**src/rtl/ul_comp_pkg.sv**
```systemverilog
// ul_comp_pkg: widths, IQ types and helpers shared by the uplink compressor and decompressor
package ul_comp_pkg;
  localparam int MANT_W = 7;
  localparam int OUT_W = 16;
  localparam int RE_PER_PRB = 12;
  localparam int SHIFT_W = 4;
  localparam logic [SHIFT_W-1:0] MAX_SHIFT = SHIFT_W'(OUT_W - MANT_W);
  localparam logic [3:0] LAST_RE = 4'(RE_PER_PRB - 1);
  typedef struct packed {
    logic [MANT_W-1:0] i;
    logic [MANT_W-1:0] q;
  } cmp_iq_t;
  typedef struct packed {
    logic [OUT_W-1:0] i;
    logic [OUT_W-1:0] q;
  } iq_t;
  typedef struct packed {
    logic       vld;
    logic       sop;
    logic       eop;
    logic       frm;
    logic [6:0] slot;
    logic [3:0] symb;
    logic [8:0] prb;
    logic [3:0] re;
  } ctl_t;
  function automatic logic [OUT_W-1:0] sext(input logic [MANT_W-1:0] m);
    return {{(OUT_W - MANT_W){m[MANT_W-1]}}, m};
  endfunction
endpackage

```
**src/rtl/ul_decompress_lane.sv**
```systemverilog
// ul_decompress_lane: one antenna lane -- exponent latch/clamp, shift, 2-stage pipe.
// UL_DECOMP_ROUND_EN adds mid-point reconstruction (1<<(e-1)) for e > 0.
module ul_decompress_lane
  import ul_comp_pkg::*;
(
  input  logic                 clk,
  input  logic                 rst,
  input  logic                 re0,
  input  logic [2*MANT_W-1:0]  i_data,
  input  logic [SHIFT_W-1:0]   i_shift,
  output logic [2*OUT_W-1:0]   o_data,
  output logic                 o_shift_err
);
  logic [SHIFT_W-1:0] shift_lat, e_sel, e_r;
  cmp_iq_t d_r;
  logic err_r;
  logic [OUT_W-1:0] rnd;
  assign e_sel = re0 ? i_shift : shift_lat;
`ifdef UL_DECOMP_ROUND_EN
  assign rnd = (OUT_W'(1) << e_r) >> 1;
`else
  assign rnd = '0;
`endif
  always_ff @(posedge clk)
    if (!rst) begin
      shift_lat   <= '0;
      d_r         <= '0;
      e_r         <= '0;
      err_r       <= 1'b0;
      o_data      <= '0;
      o_shift_err <= 1'b0;
    end else begin
      if (re0) shift_lat <= i_shift;
      d_r         <= i_data;
      e_r         <= (e_sel > MAX_SHIFT) ? MAX_SHIFT : e_sel;
      err_r       <= re0 && (i_shift > MAX_SHIFT);
      o_data      <= {(sext(d_r.i) << e_r) + rnd, (sext(d_r.q) << e_r) + rnd};
      o_shift_err <= err_r;
    end
endmodule

```
**src/rtl/ul_decompress_data.sv**
```systemverilog
// ul_decompress_data: 4-lane uplink BFP decompressor with PRB framing check and error count.
// Optional mid-point rounding is selected by UL_DECOMP_ROUND_EN inside the lanes.
module ul_decompress_data
  import ul_comp_pkg::*;
(
  input  logic        clk,
  input  logic        rst,
  input  logic        i_sop,
  input  logic        i_eop,
  input  logic        i_vld,
  input  logic [13:0] i_data_ant0,
  input  logic [13:0] i_data_ant1,
  input  logic [13:0] i_data_ant2,
  input  logic [13:0] i_data_ant3,
  input  logic [3:0]  i_shift0,
  input  logic [3:0]  i_shift1,
  input  logic [3:0]  i_shift2,
  input  logic [3:0]  i_shift3,
  input  logic [6:0]  i_slot_idx,
  input  logic [3:0]  i_symb_idx,
  input  logic [8:0]  i_prb_idx,
  output logic        o_sop,
  output logic        o_eop,
  output logic        o_vld,
  output logic [31:0] o_data_ant0,
  output logic [31:0] o_data_ant1,
  output logic [31:0] o_data_ant2,
  output logic [31:0] o_data_ant3,
  output logic [6:0]  o_slot_idx,
  output logic [3:0]  o_symb_idx,
  output logic [8:0]  o_prb_idx,
  output logic [3:0]  o_re_idx,
  output logic        o_frm_err,
  output logic        o_shift_err,
  output logic [15:0] o_err_cnt
);
  logic [3:0] re_cnt, re_idx;
  logic frm_err, re0;
  ctl_t m1, m2;
  logic [13:0] din [4];
  logic [3:0] sin [4];
  logic [31:0] dout [4];
  logic [3:0] serr;
  // sop restarts the PRB even when it arrives early; the sample is still RE 0
  assign re_idx  = (i_vld && i_sop) ? '0 : re_cnt;
  assign frm_err = i_vld && ((i_eop && re_idx != LAST_RE) || (i_sop && re_cnt != '0));
  assign re0     = i_vld && re_idx == '0;
  assign din = '{i_data_ant0, i_data_ant1, i_data_ant2, i_data_ant3};
  assign sin = '{i_shift0, i_shift1, i_shift2, i_shift3};
  for (genvar g = 0; g < 4; g++) begin : g_lane
    ul_decompress_lane u_lane (
      .clk        (clk),
      .rst        (rst),
      .re0        (re0),
      .i_data     (din[g]),
      .i_shift    (sin[g]),
      .o_data     (dout[g]),
      .o_shift_err(serr[g])
    );
  end
  always_ff @(posedge clk)
    if (!rst) begin
      re_cnt    <= '0;
      m1        <= '0;
      m2        <= '0;
      o_err_cnt <= '0;
    end else begin
      if (i_vld) re_cnt <= (i_eop || re_idx == LAST_RE) ? '0 : re_idx + 4'd1;
      m1 <= '{vld: i_vld, sop: i_vld && i_sop, eop: i_vld && i_eop, frm: frm_err,
              slot: i_slot_idx, symb: i_symb_idx, prb: i_prb_idx, re: re_idx};
      m2 <= m1;
      if ((o_frm_err || o_shift_err) && o_err_cnt != '1) o_err_cnt <= o_err_cnt + 16'd1;
    end
  assign o_vld       = m2.vld;
  assign o_sop       = m2.sop;
  assign o_eop       = m2.eop;
  assign o_frm_err   = m2.frm;
  assign o_slot_idx  = m2.slot;
  assign o_symb_idx  = m2.symb;
  assign o_prb_idx   = m2.prb;
  assign o_re_idx    = m2.re;
  assign o_shift_err = |serr;
  assign o_data_ant0 = dout[0];
  assign o_data_ant1 = dout[1];
  assign o_data_ant2 = dout[2];
  assign o_data_ant3 = dout[3];
endmodule

```
**config.mk**
```make
export PLATFORM = asap7
export DESIGN_NAME = ul_decompress_data
export DESIGN_NICKNAME = d
export VERILOG_FILES = /design/src/rtl/ul_comp_pkg.sv /design/src/rtl/ul_decompress_lane.sv /design/src/rtl/ul_decompress_data.sv
export SDC_FILE = /design/constraint.sdc
export NUM_CORES = 1
export LEC_CHECK = 0
export ABC_AREA = 1
export ABC_CLOCK_PERIOD_IN_PS = 610
export BUFFER_PORTS_ARGS = -buffer_cell BUFx4_ASAP7_75t_R
export CORE_ASPECT_RATIO = 0.8
export CORE_MARGIN = 1.2
export CORE_UTILIZATION = 25
export CORNER = WC
export DETAILED_ROUTE_END_ITERATION = 16
export GPL_TIMING_DRIVEN = 0
export PLACE_DENSITY = 0.47
export SLEW_MARGIN = 30
export SYNTH_ARGS = -nofsm -noshare
export SYNTH_HDL_FRONTEND = slang
export SYNTH_SLANG_ARGS = --single-unit
export TNS_END_PERCENT = 20
```
**constraint.sdc**
```tcl
# times in ps, capacitances in fF
create_clock -name clk -period 610 [get_ports clk]
set_clock_uncertainty 15 [all_clocks]
set_input_delay 30.5 -clock clk [delete_from_list [all_inputs] [get_ports clk]]
set_output_delay 30.5 -clock clk [all_outputs]
set_load 0.5 [all_outputs]
```
==> results of run 1 <==
worst min-delay path by stage:
stage | slack (ps) | depth (start not counted) | end | from
2_1_floorplan | 18 | 1 | m1[25] | i_vld
3_3_place_gp | 57 | 1 | o_prb_idx[5] | m1[9]
6_report | 8 | 4 | g_lane[3].u_lane.err_r | i_shift3[1]
4_1_cts | 0.2 | 5 | m1[4] | i_prb_idx[0]
5_1_grt | 0.2 | 5 | g_lane[0].u_lane.d_r[11] | i_data_ant0[11]
3_5_place_dp | 57 | 1 | o_prb_idx[6] | m1[10]
metal layers:
metal / vias to the layer above / GRT usage (%)
M6: 0 / 0
M4: 177 / 2.60
M7: - / 0
M2: 6854 / 15.5
M3: 533 / 12.3
M1: 5613 / -
M5: 2 / 1.69
cells in the mapped netlist, types with 2 or more instances:
| master | count |
|---|---|
| AND2x2 | 167 |
| AND2x4 | 2 |
| AND3x1 | 20 |
| AND4x1 | 8 |
| AO21x1 | 103 |
| AO22x1 | 3 |
| AOI211x1 | 9 |
| AOI21x1 | 57 |
| AOI221x1 | 8 |
| BUFx2 | 72 |
| DFFHQNx1 | 296 |
| INVx1 | 244 |
| INVx2 | 4 |
| NAND2x1 | 114 |
| NAND2x2 | 3 |
| NOR2x1 | 198 |
| NOR2x2 | 3 |
| OA211x2 | 4 |
| OA21x2 | 34 |
| OAI21x1 | 58 |
| OAI22x1 | 9 |
| OR3x1 | 2 |
| OR4x1 | 8 |
| XOR2x2 | 9 |
worst min-delay path: stages:
cell     delay (ps)
BUFx2            21
BUFx4            33
OA211x2          36
BUFx2            25
power groups by stage:
stage	Sequential [W]	Clock, W	Combinational [W]
floorplan	0.000509	0	0.000136
global placement	0.000511	0	0.000202
detailed placement	0.000511	0	0.000202
CTS	0.000497	0.000351	0.000228
global route	0.000498	0.000365	0.000240
finish	0.000497	0.000341	0.000226
logic make-up after synthesis:
group,count (synthesis)
simple gates,531
buf+inv,325
flops,296
compound gates,286
xor+xnor,10
through the flow:
step / utilization (%) / total power (W) / instance area, um2
global placement: 30.0 / 0.000713 / 218
CTS: 34.0 / 0.00108 / 247
finish: 34.1 / 0.00106 / 248
global route: 34.1 / 0.00110 / 248
floorplan: - / 0.000645 / 184
detailed placement: 30.0 / 0.000714 / 218
state kept, by name (all words and copies together) (netlist names), 4 cells and up:
name / cells
g_lane.u_lane.o_data: 128
g_lane.u_lane.d_r: 56
m1: 28
o_err_cnt: 16
g_lane.u_lane.e_r: 15
g_lane.u_lane.shift_lat: 13
o_prb_idx: 9
o_slot_idx: 7
g_lane.u_lane.err_r: 4
g_lane.u_lane.o_shift_err: 4
o_re_idx: 4
o_symb_idx: 4
re_cnt: 4
timing repair:
action                                 4_1_cts  5_1_grt
endpoints found under the hold margin      125        7
hold buffers                               300        8
resized for setup                            0        0
area by class of cell:
cell class	instances	area, um2	area share, %
clock inverters	7	0.904	0.365
well taps	223	6.50	2.63
multi-input cells	827	80.7	32.6
clock buffers	26	6.56	2.65
repair buffers	577	49.9	20.1
flip-flops and latches	296	86.3	34.8
plain buffers	76	5.86	2.37
inverters	249	11.0	4.44
==> summary.txt, run 1 <==
Clocking
  – TritonCTS Buffers: 19
  – Clock root buffer master: BUFx8
  – Clk buf depth: 3
  – CTS Sinks: 296
  – Setup bufs post-CTS: 0
  – Max H-tree Level: 1
  – CTS tree: built
  – Clk Latency, worst-skew pair: 128 ps
  – CTS clk-pin slew, worst paths: 24 ps

Critical path
  – FF-to-FF setup slack: 100 ps
  – Slowest cell on crit path: DFFHQNx1
  – Crit path kind: reg -> reg
  – Crit-path cells: AND2x2 -> AO21x1 -> NAND2x2 -> BUFx2 -> OA21x2 -> OAI21x1 -> BUFx2 -> AOI21x1 -> BUFx2
  – Critical path's largest stage delay: 92 ps
  – Startpoint types: register
  – Worst endpoint required time: 702 ps
  – Worst Path Buf+Inv: 3
  – R2r startpoint: re_cnt[1]
  – Delay-heaviest family, CP: buffers and inverters
  – Most used cell, CP: BUFx2
  – Worst setup EP type: register
  – Worst-path maximum fanout: 10
  – R2R cell count: 9
  – Worst path depth: 9
  – Reg2reg end: g_lane[0].u_lane.e_r[0]
  – Critical Path Source: re_cnt[1]
  – WP data arrival: 602 ps
  – CP Capture Point: g_lane[0].u_lane.e_r[0]

Layout
  – Commonest non-fill, non-tap cell in the layout: BUFx2
  – Commonest cells after routing, fill and taps aside: BUFx2 (382), DFFHQNx1 (296), BUFx4 (269), INVx1 (244), NOR2x1 (198)
  – Fill cells: 3490
  – Post-Layout Cell Count: 2281
  – Share of layout cells above drive strength 1: 44.6%
  – Area growth syn-to-layout: 34.7%
  – NumNets Final: 2143
  – Ant. Diodes: 0

Logic synthesis
  – Gate Count Post-Synth: 1448
  – Register area share after synthesis: 47.0%
  – Largest area contributor in the netlist: DFFHQNx1
  – FFs w/ async S/R, synth: 0%
  – Share of the synthesized area in compound gates (AO/OA/AOI/OAI): 17.1%
  – Synthesized area: 184 um2
  – Area contributors post-synth: DFFHQNx1 (47%), NOR2x1 (9.4%), AND2x2 (7.9%)
  – Synth unique cells: 37
  – Mapped Nets: 1545
  – Xor-xnor portion of the synthesized cell area: 0.872%
  – Synth warn: 1
  – Average size of a mapped cell: 0.127 um2
  – Largest family of logic cells by synthesized area: simple AND/OR/NAND/NOR gates
  – Top FF cell, synth: DFFHQNx1
  – Adder-Cell Fraction of Synth Area: 0%
  – Synth Register Bits: 296
  – Area share of the largest cell type after synthesis: 47.0%
  – Simple-Gate Fraction of Synth Area: 25.9%

GRT
  – First-pass GRT wire length: 7200 um
  – Largest net degree at the start of global routing: 24
  – GRT Total Usage: 6.55%
  – Overflow after GRT: 0
  – Number of global-route vias before repair: 13200

STA
  – Minimum clock period: 510 ps
  – Final setup fails: 0
  – Setup TNS: 0 ps
  – Final worst-path setup slack: 100 ps
  – Tcrit/Tclk final: 83.6%
  – Slew Limit Headroom: 43.1%
  – Final Hold Slack: 7.50 ps
  – Worst slew pin tran: 182 ps
  – Final Max Tran Viols: 0
  – Fin. Hold Viols: 0
  – RSZ-0062 raised after global routing: false
  – Achievable frequency: 1.96 GHz

Placement
  – Dpl ws: 118 ps
  – Placed cell count: 1940
  – RePlAce Congestion: 0.552
  – Hpwl dp: 3730 um
  – Port bufs: 269

Drt
  – Pre-antenna DRT Iters: 4
  – M4 WL: 400 um
  – Via/cell ratio: 5.78
  – Vias: 13200
  – Total Wirelength: 4790 um
  – Remaining DRCs: 0
  – Antenna viol nets, final: 0
  – Wl on M2: 2090 um
  – Routed wl M3: 2080 um
  – DRT iter0 DRCs: 206
  – Mean routed wirelength per cell: 2.10 um

Power and ir drop
  – Sw Share: 26.4%
  – Cell-internal power: 0.000780 W
  – Power density cells: 4290 nW/um2
  – Net switching power: 0.000280 W
  – Seq pwr share: 46.7%
  – VDD IR-drop max: 0.00218 V
  – Clk pwr share: 32.0%
  – Combinational cell fraction of total power: 21.2%
  – Leakage: 3300 nW

Floorplanning
  – Die Wd: 32.7 um
  – I/O Pins: 270
  – Chip height: 26.7 um
  – Row count: 89
  – Starting Density: 25.3%
  – Core area: 727 um2
  – Die footprint: 872 um2

Job
  – Max Cap Viol: 0

Hold path
  – Worst Hold Class: in -> reg

Run status
  – Status: finished, final reports clean
No activity file was read; power rests on OpenSTA's default activity.
==> run 2: changes to the inputs <==
Settings changed: ABC_AREA 1 to 0, ABC_CLOCK_PERIOD_IN_PS 610 to 436, PLACE_DENSITY 0.47 to 0.49.
Clock period 610 ps to 436 ps, I/O delays scaled along.
==> run 2 against run 1 <==
Net effect: the run now ends with negative setup slack unresolved; area after synthesis decreased by 1.8%; flip-flop and latch count did not move; worst setup slack worse by 100 ps; register-to-register slack got worse by 100 ps; hold slack worse by 1.9 ps; cell count grew 2.5%; sequential power increased by 40%; critical path type unchanged; largest power group unchanged.
==> summary.txt, run 2 <==
Critical path
  – Crit path kind: reg -> reg
  – Worst setup EP type: register
  – R2r startpoint: o_err_cnt[6]
  – Worst-path maximum fanout: 4
  – Critical Path Source: o_err_cnt[6]
  – R2R cell count: 6
  – WP data arrival: 526 ps
  – Startpoint types: register
  – Reg2reg end: o_err_cnt[12]
  – CP Capture Point: o_err_cnt[12]
  – FF-to-FF setup slack: -0.9 ps
  – Worst endpoint required time: 525 ps

Run status
  – Violated checks: negative setup slack
  – Status: finished with violations

Clocking
  – Max H-tree Level: 1
  – Clock root buffer master: BUFx8
  – CTS tree: built
  – Clk buf depth: 3
  – CTS clk-pin slew, worst paths: 24 ps
  – CTS Sinks: 296
  – TritonCTS Buffers: 19
  – Clk Latency, worst-skew pair: 127 ps

GRT
  – First-pass GRT wire length: 7580 um
  – Number of global-route vias before repair: 13900
  – Largest net degree at the start of global routing: 23
  – GRT Total Usage: 6.98%
  – Overflow after GRT: 0

Logic synthesis
  – Mapped Nets: 1547
  – Largest area contributor in the netlist: DFFHQNx1
  – Most instantiated cells after synthesis: DFFHQNx1 (296), INVx1 (264), AND2x2 (164), AO21x1 (153), BUFx2 (112)
  – Synth warn: 1
  – FFs w/ async S/R, synth: 0%
  – Gate Count Post-Synth: 1450
  – Area share of the largest cell type after synthesis: 47.8%
  – Area contributors post-synth: DFFHQNx1 (48%), AND2x2 (7.9%), AO21x1 (7.4%)
  – Synth Register Bits: 296
  – Register area share after synthesis: 47.8%
  – Top FF cell, synth: DFFHQNx1
  – Most common cell in the netlist: DFFHQNx1
  – Synth unique cells: 27
  – Average size of a mapped cell: 0.125 um2
  – Synthesized area: 181 um2

Layout
  – Post-Layout Cell Count: 2338
  – Fill cells: 3519
  – Largest Register: g_lane.u_lane.o_data
  – Area growth syn-to-layout: 38.4%
  – Ant. Diodes: 0
  – Design area: 250 um2
  – NumNets Final: 2203
  – Share of layout cells above drive strength 1: 52.2%
  – Max reg flops: 128
  – Largest regs: g_lane.u_lane.o_data (128), g_lane.u_lane.d_r (56), m1 (28)
  – Commonest non-fill, non-tap cell in the layout: BUFx2
  – Commonest cells after routing, fill and taps aside: BUFx2 (471), DFFHQNx1 (296), BUFx4 (267), INVx1 (264), AND2x2 (164)

STA
  – Minimum clock period: 437 ps
  – Tcrit/Tclk final: 100%
  – Final Max Tran Viols: 0
  – Final Hold Slack: 5.61 ps
  – Worst slew pin tran: 146 ps
  – RSZ-0062 raised after global routing: true
  – Final setup fails: 2
  – Fin. Hold Viols: 0
  – Slew Limit Headroom: 54.4%
  – Achievable frequency: 2.29 GHz
  – Final worst-path setup slack: -0.903 ps
  – Setup TNS: -1.49 ps

Floorplanning
  – Chip height: 26.4 um
  – Starting Density: 25.4%
  – Die Wd: 32.4 um
  – Core area: 712 um2
  – Row count: 88
  – I/O Pins: 270
  – Die footprint: 858 um2

Drt
  – Antenna viol nets, final: 0
  – Routed wl M3: 2220 um
  – Via/cell ratio: 6.22
  – Pre-antenna DRT Iters: 4
  – Mean routed wirelength per cell: 2.19 um
  – Vias: 14500
  – DR top layer: M5
  – M4 WL: 480 um
  – Wl on M2: 2240 um
  – Total Wirelength: 5130 um
  – Remaining DRCs: 0
  – DRT iter0 DRCs: 253

Power and ir drop
  – Leakage: 3460 nW
  – Power after layout: 0.00155 W
  – VDD IR-drop max: 0.00263 V
  – Power density cells: 6190 nW/um2

Placement
  – Placed cell count: 1938
  – Hpwl dp: 3960 um
  – RePlAce Congestion: 0.568
  – Area after DPL: 214 um2
  – Port bufs: 267

Job
  – Max Cap Viol: 0

Hold path
  – Worst Hold Class: in -> reg
-- run 2: cell types whose count changed in the layout (fill, tap and decap cells not counted), sizes merged, moves of 34 or more --
cell	delta
AOI21	-55
OAI21	-34
BUF	+98
NOR2	-139
AND3	+45
OA211	+80
NAND2	-52
AO21	+50
-- run 2: routing by layer --
layer	vias to the layer above	global-route usage, %
M1	5919	-
M2	7677	17.2
M3	757	13.1
M4	180	2.40
M5	0	1.44
M6	0	0
M7	-	0
-- run 2: metrics by stage --
step,utilization [%],worst slack [ps]
after floorplan,-,-28.7
after global placement,30.1,-46.4
after detailed placement,30.1,-50.0
after CTS,34.9,-7.86
after global routing,35.1,-11.2
final,35.1,-0.903
-- run 2: critical path, stage by stage, from the launching register on --
cell      delay (ps)
DFFHQNx1          96
OR4x1             73
OR4x1             72
OR4x1             72
BUFx3             37
XNOR2x1           17
AND2x2            32
-- run 2: layout make-up --
type	count	area, um2	area share (%)
multi-input combinational	776	74.4	29.8
timing repair buffer	636	54.2	21.7
clock inverter	4	0.846	0.338
inverter	264	11.5	4.62
tap	221	6.44	2.58
buffer	113	8.51	3.41
clock buffer	28	7.63	3.05
sequential	296	86.3	34.5
-- run 2: worst min-delay path by stage --
stage	startpoint	end	slack, ps	depth (start not counted)
after floorplan	i_eop	m1[25]	14	1
after global placement	i_data_ant3[7]	g_lane[3].u_lane.d_r[7]	55	2
after detailed placement	i_slot_idx[5]	m1[22]	55	2
after CTS	i_data_ant2[7]	g_lane[2].u_lane.d_r[7]	1	5
after global routing	i_data_ant2[7]	g_lane[2].u_lane.d_r[7]	0.9	5
final	i_data_ant2[7]	g_lane[2].u_lane.d_r[7]	6	5
-- run 2: repair_timing --
action | CTS | global route
setup buffers | 8 | 15
gates resized for setup | 7 | 8
hold endpoints to repair | 115 | 1
pin swaps | 4 | 3
setup endpoints to repair | 25 | 36
hold buffers | 345 | 1
-- run 2: logic make-up after synthesis --
kind of cell              after synthesis  synth area share, %
xor gates and xnor gates                2                0.186
buffers and inverters                 378                 11.1
and+or+nand+nor                       415                 20.4
AOI/OAI and AO/OA                     359                 20.5
DFF                                   296                 47.8
-- run 2: where the power goes --
part	switching, W	internal (W)	leakage [nW]
Clock	0.000227	0.000294	172
Sequential	0.0000163	0.000681	811
Combinational	0.000136	0.000189	2480
Total	0.000379	0.00116	3460
==> run 3: changes to the inputs <==
Settings changed: CORE_MARGIN 1.2 to 1, HOLD_SLACK_MARGIN from default to 12.0.
==> run 3 against run 2 <==
Net effect: the run still ends with negative setup slack unresolved; flip-flop and latch count unchanged; total power shrank 2.2%; first-iteration DRC count up 15%; sequential share of layout area up 0.095 points; sequential power about the same; die area shrank 2.7%; global-route usage up 0.11 points; clock-buffer cell count did not move; critical path type unchanged; largest cell class unchanged; largest power group unchanged.
==> summary.txt, run 3 (synthesis results as in run 2) <==
Run status
  – Status: finished with violations
  – Violated checks: negative setup slack

Hold path
  – Worst Hold Class: in -> reg

Layout
  – NumNets Final: 2202
  – Post-Layout Cell Count: 2338
  – Commonest non-fill, non-tap cell in the layout: BUFx2
  – Ant. Diodes: 0
  – FF+latch area: 86.3 um2
  – Max reg flops: 128
  – Area growth syn-to-layout: 38.0%
  – Design area: 249 um2
  – Total area of multi-input combinational cells: 74.5 um2
  – Final Util: 35.0%
  – Commonest cells after routing, fill and taps aside: BUFx2 (467), DFFHQNx1 (296), BUFx4 (267), INVx1 (264), AND2x2 (164)
  – Share of layout cells above drive strength 1: 52.3%
  – Largest Register: g_lane.u_lane.o_data
  – Fill cells: 3452
  – Largest regs: g_lane.u_lane.o_data (128), g_lane.u_lane.d_r (56), m1 (28)

Power and ir drop
  – Sw Share: 25.1%
  – Net switching power: 0.000380 W
  – Cell-internal power: 0.00113 W
  – Seq pwr share: 46.2%
  – Combinational cell fraction of total power: 21.7%
  – VDD IR-drop max: 0.00242 V
  – Leakage: 3440 nW
  – Power density cells: 6070 nW/um2
  – Clk pwr share: 32.2%
  – Power after layout: 0.00151 W

STA
  – Final worst-path setup slack: -9.16 ps
  – Final Max Tran Viols: 0
  – Worst slew pin tran: 138 ps
  – Minimum clock period: 445 ps
  – Tcrit/Tclk final: 102%
  – Achievable frequency: 2.25 GHz
  – Fin. Hold Viols: 0
  – Setup TNS: -9.16 ps
  – RSZ-0062 raised after global routing: true
  – Final setup fails: 1
  – Slew Limit Headroom: 56.8%

Drt
  – Vias: 14400
  – Wl on M2: 2200 um
  – Antenna viol nets, final: 0
  – Via/cell ratio: 6.15
  – Pre-antenna DRT Iters: 4
  – Mean routed wirelength per cell: 2.16 um
  – M4 WL: 464 um
  – DRT iter0 DRCs: 291
  – Remaining DRCs: 0
  – Routed wl M3: 2190 um
  – Total Wirelength: 5040 um

Clocking
  – Max H-tree Level: 1
  – Clk buf depth: 3
  – CTS Sinks: 296
  – TritonCTS Buffers: 19
  – CTS clk-pin slew, worst paths: 24 ps
  – Clk Latency, worst-skew pair: 127 ps
  – CTS tree: built
  – Clock root buffer master: BUFx8

GRT
  – Largest net degree at the start of global routing: 23
  – Number of global-route vias before repair: 13800
  – GRT Total Usage: 7.09%
  – First-pass GRT wire length: 7480 um
  – Overflow after GRT: 0

Critical path
  – Crit path kind: reg -> reg
  – Worst-path maximum fanout: 4
  – Critical path's largest stage delay: 97 ps
  – Worst setup EP type: register
  – Delay-heaviest family, CP: simple AND/OR/NAND/NOR gates
  – Most used cell, CP: OR4x1
  – Slowest cell on crit path: DFFHQNx1
  – Worst Path Buf+Inv: 1
  – Startpoint types: register
  – Crit-path cells: OR4x1 -> OR4x1 -> OR4x1 -> BUFx3 -> XNOR2x1 -> AND2x2
  – WP data arrival: 537 ps
  – Worst endpoint required time: 527 ps

Floorplanning
  – Chip height: 26.0 um
  – Row count: 88
  – I/O Pins: 270
  – Core area: 712 um2
  – Starting Density: 25.4%
  – Die Wd: 32.0 um
  – Die footprint: 834 um2

Placement
  – Port bufs: 267
  – Area after DPL: 214 um2
  – Hpwl dp: 3850 um
  – Placed cell count: 1938
  – RePlAce Congestion: 0.564

Job
  – Max Cap Viol: 0
run 3: power groups by stage:
stage	logic [W]	registers (W)	clock network [W]
after CTS	0.000329	0.000699	0.000498
final	0.000328	0.000698	0.000487
after detailed placement	0.000285	0.000718	0
after global placement	0.000285	0.000718	0
after global routing	0.000346	0.000700	0.000518
after floorplan	0.000191	0.000715	0
run 3: worst paths after layout:
check | start | to | slack [ps] | cells after the start
worst max-delay path | o_err_cnt[6] | o_err_cnt[12] | -9 | 6
worst min register to register | m1[16] | o_symb_idx[3] | 52 | 1
worst min-delay path | i_sop | m1[26] | 16 | 4
worst max register to register | o_err_cnt[6] | o_err_cnt[12] | -9 | 6
run 3: area by class of cell:
| class | instances | area share (%) |
|---|---|---|
| Buffer | 112 | 3.38 |
| Clock buffer | 28 | 2.74 |
| Inverter | 264 | 4.63 |
| Multi-Input combinational cell | 776 | 29.9 |
| Tap cell | 221 | 2.59 |
| Sequential cell | 296 | 34.6 |
| Timing Repair Buffer | 636 | 21.8 |
| Clock inverter | 5 | 0.392 |
run 3: tightest hold or removal path: stages:
cell,delay [ps]
BUFx2,25
BUFx4,45
BUFx2,50
AND3x1,33
run 3: repair_timing:
item / in CTS / in global routing
gates resized for setup: 8 / 12
setup endpoints to repair: 26 / 32
hold buffers: 352 / 2
hold endpoints to repair: 115 / 3
pin swaps: 6 / 9
setup buffers: 8 / 7
run 3: per-layer routing:
metal / global-route usage, % / vias up / part of all wire (%)
M7: 0 / - / 0
M6: 0 / 0 / 0
M5: 1.63 / 0 / 3.8
M4: 2.31 / 176 / 9.2
M3: 13.3 / 785 / 43
M2: 17.4 / 7493 / 44
M1: - / 5917 / -
run 3: metrics by stage:
| step | hold WS [ps] | worst slack, ps |
|---|---|---|
| floorplan | 13.8 | -28.7 |
| global placement | 54.8 | -46.5 |
| detailed placement | 54.7 | -49.6 |
| CTS | 12.8 | -13.7 |
| global route | 13.5 | -20.1 |
| finish | 16.3 | -9.16 |
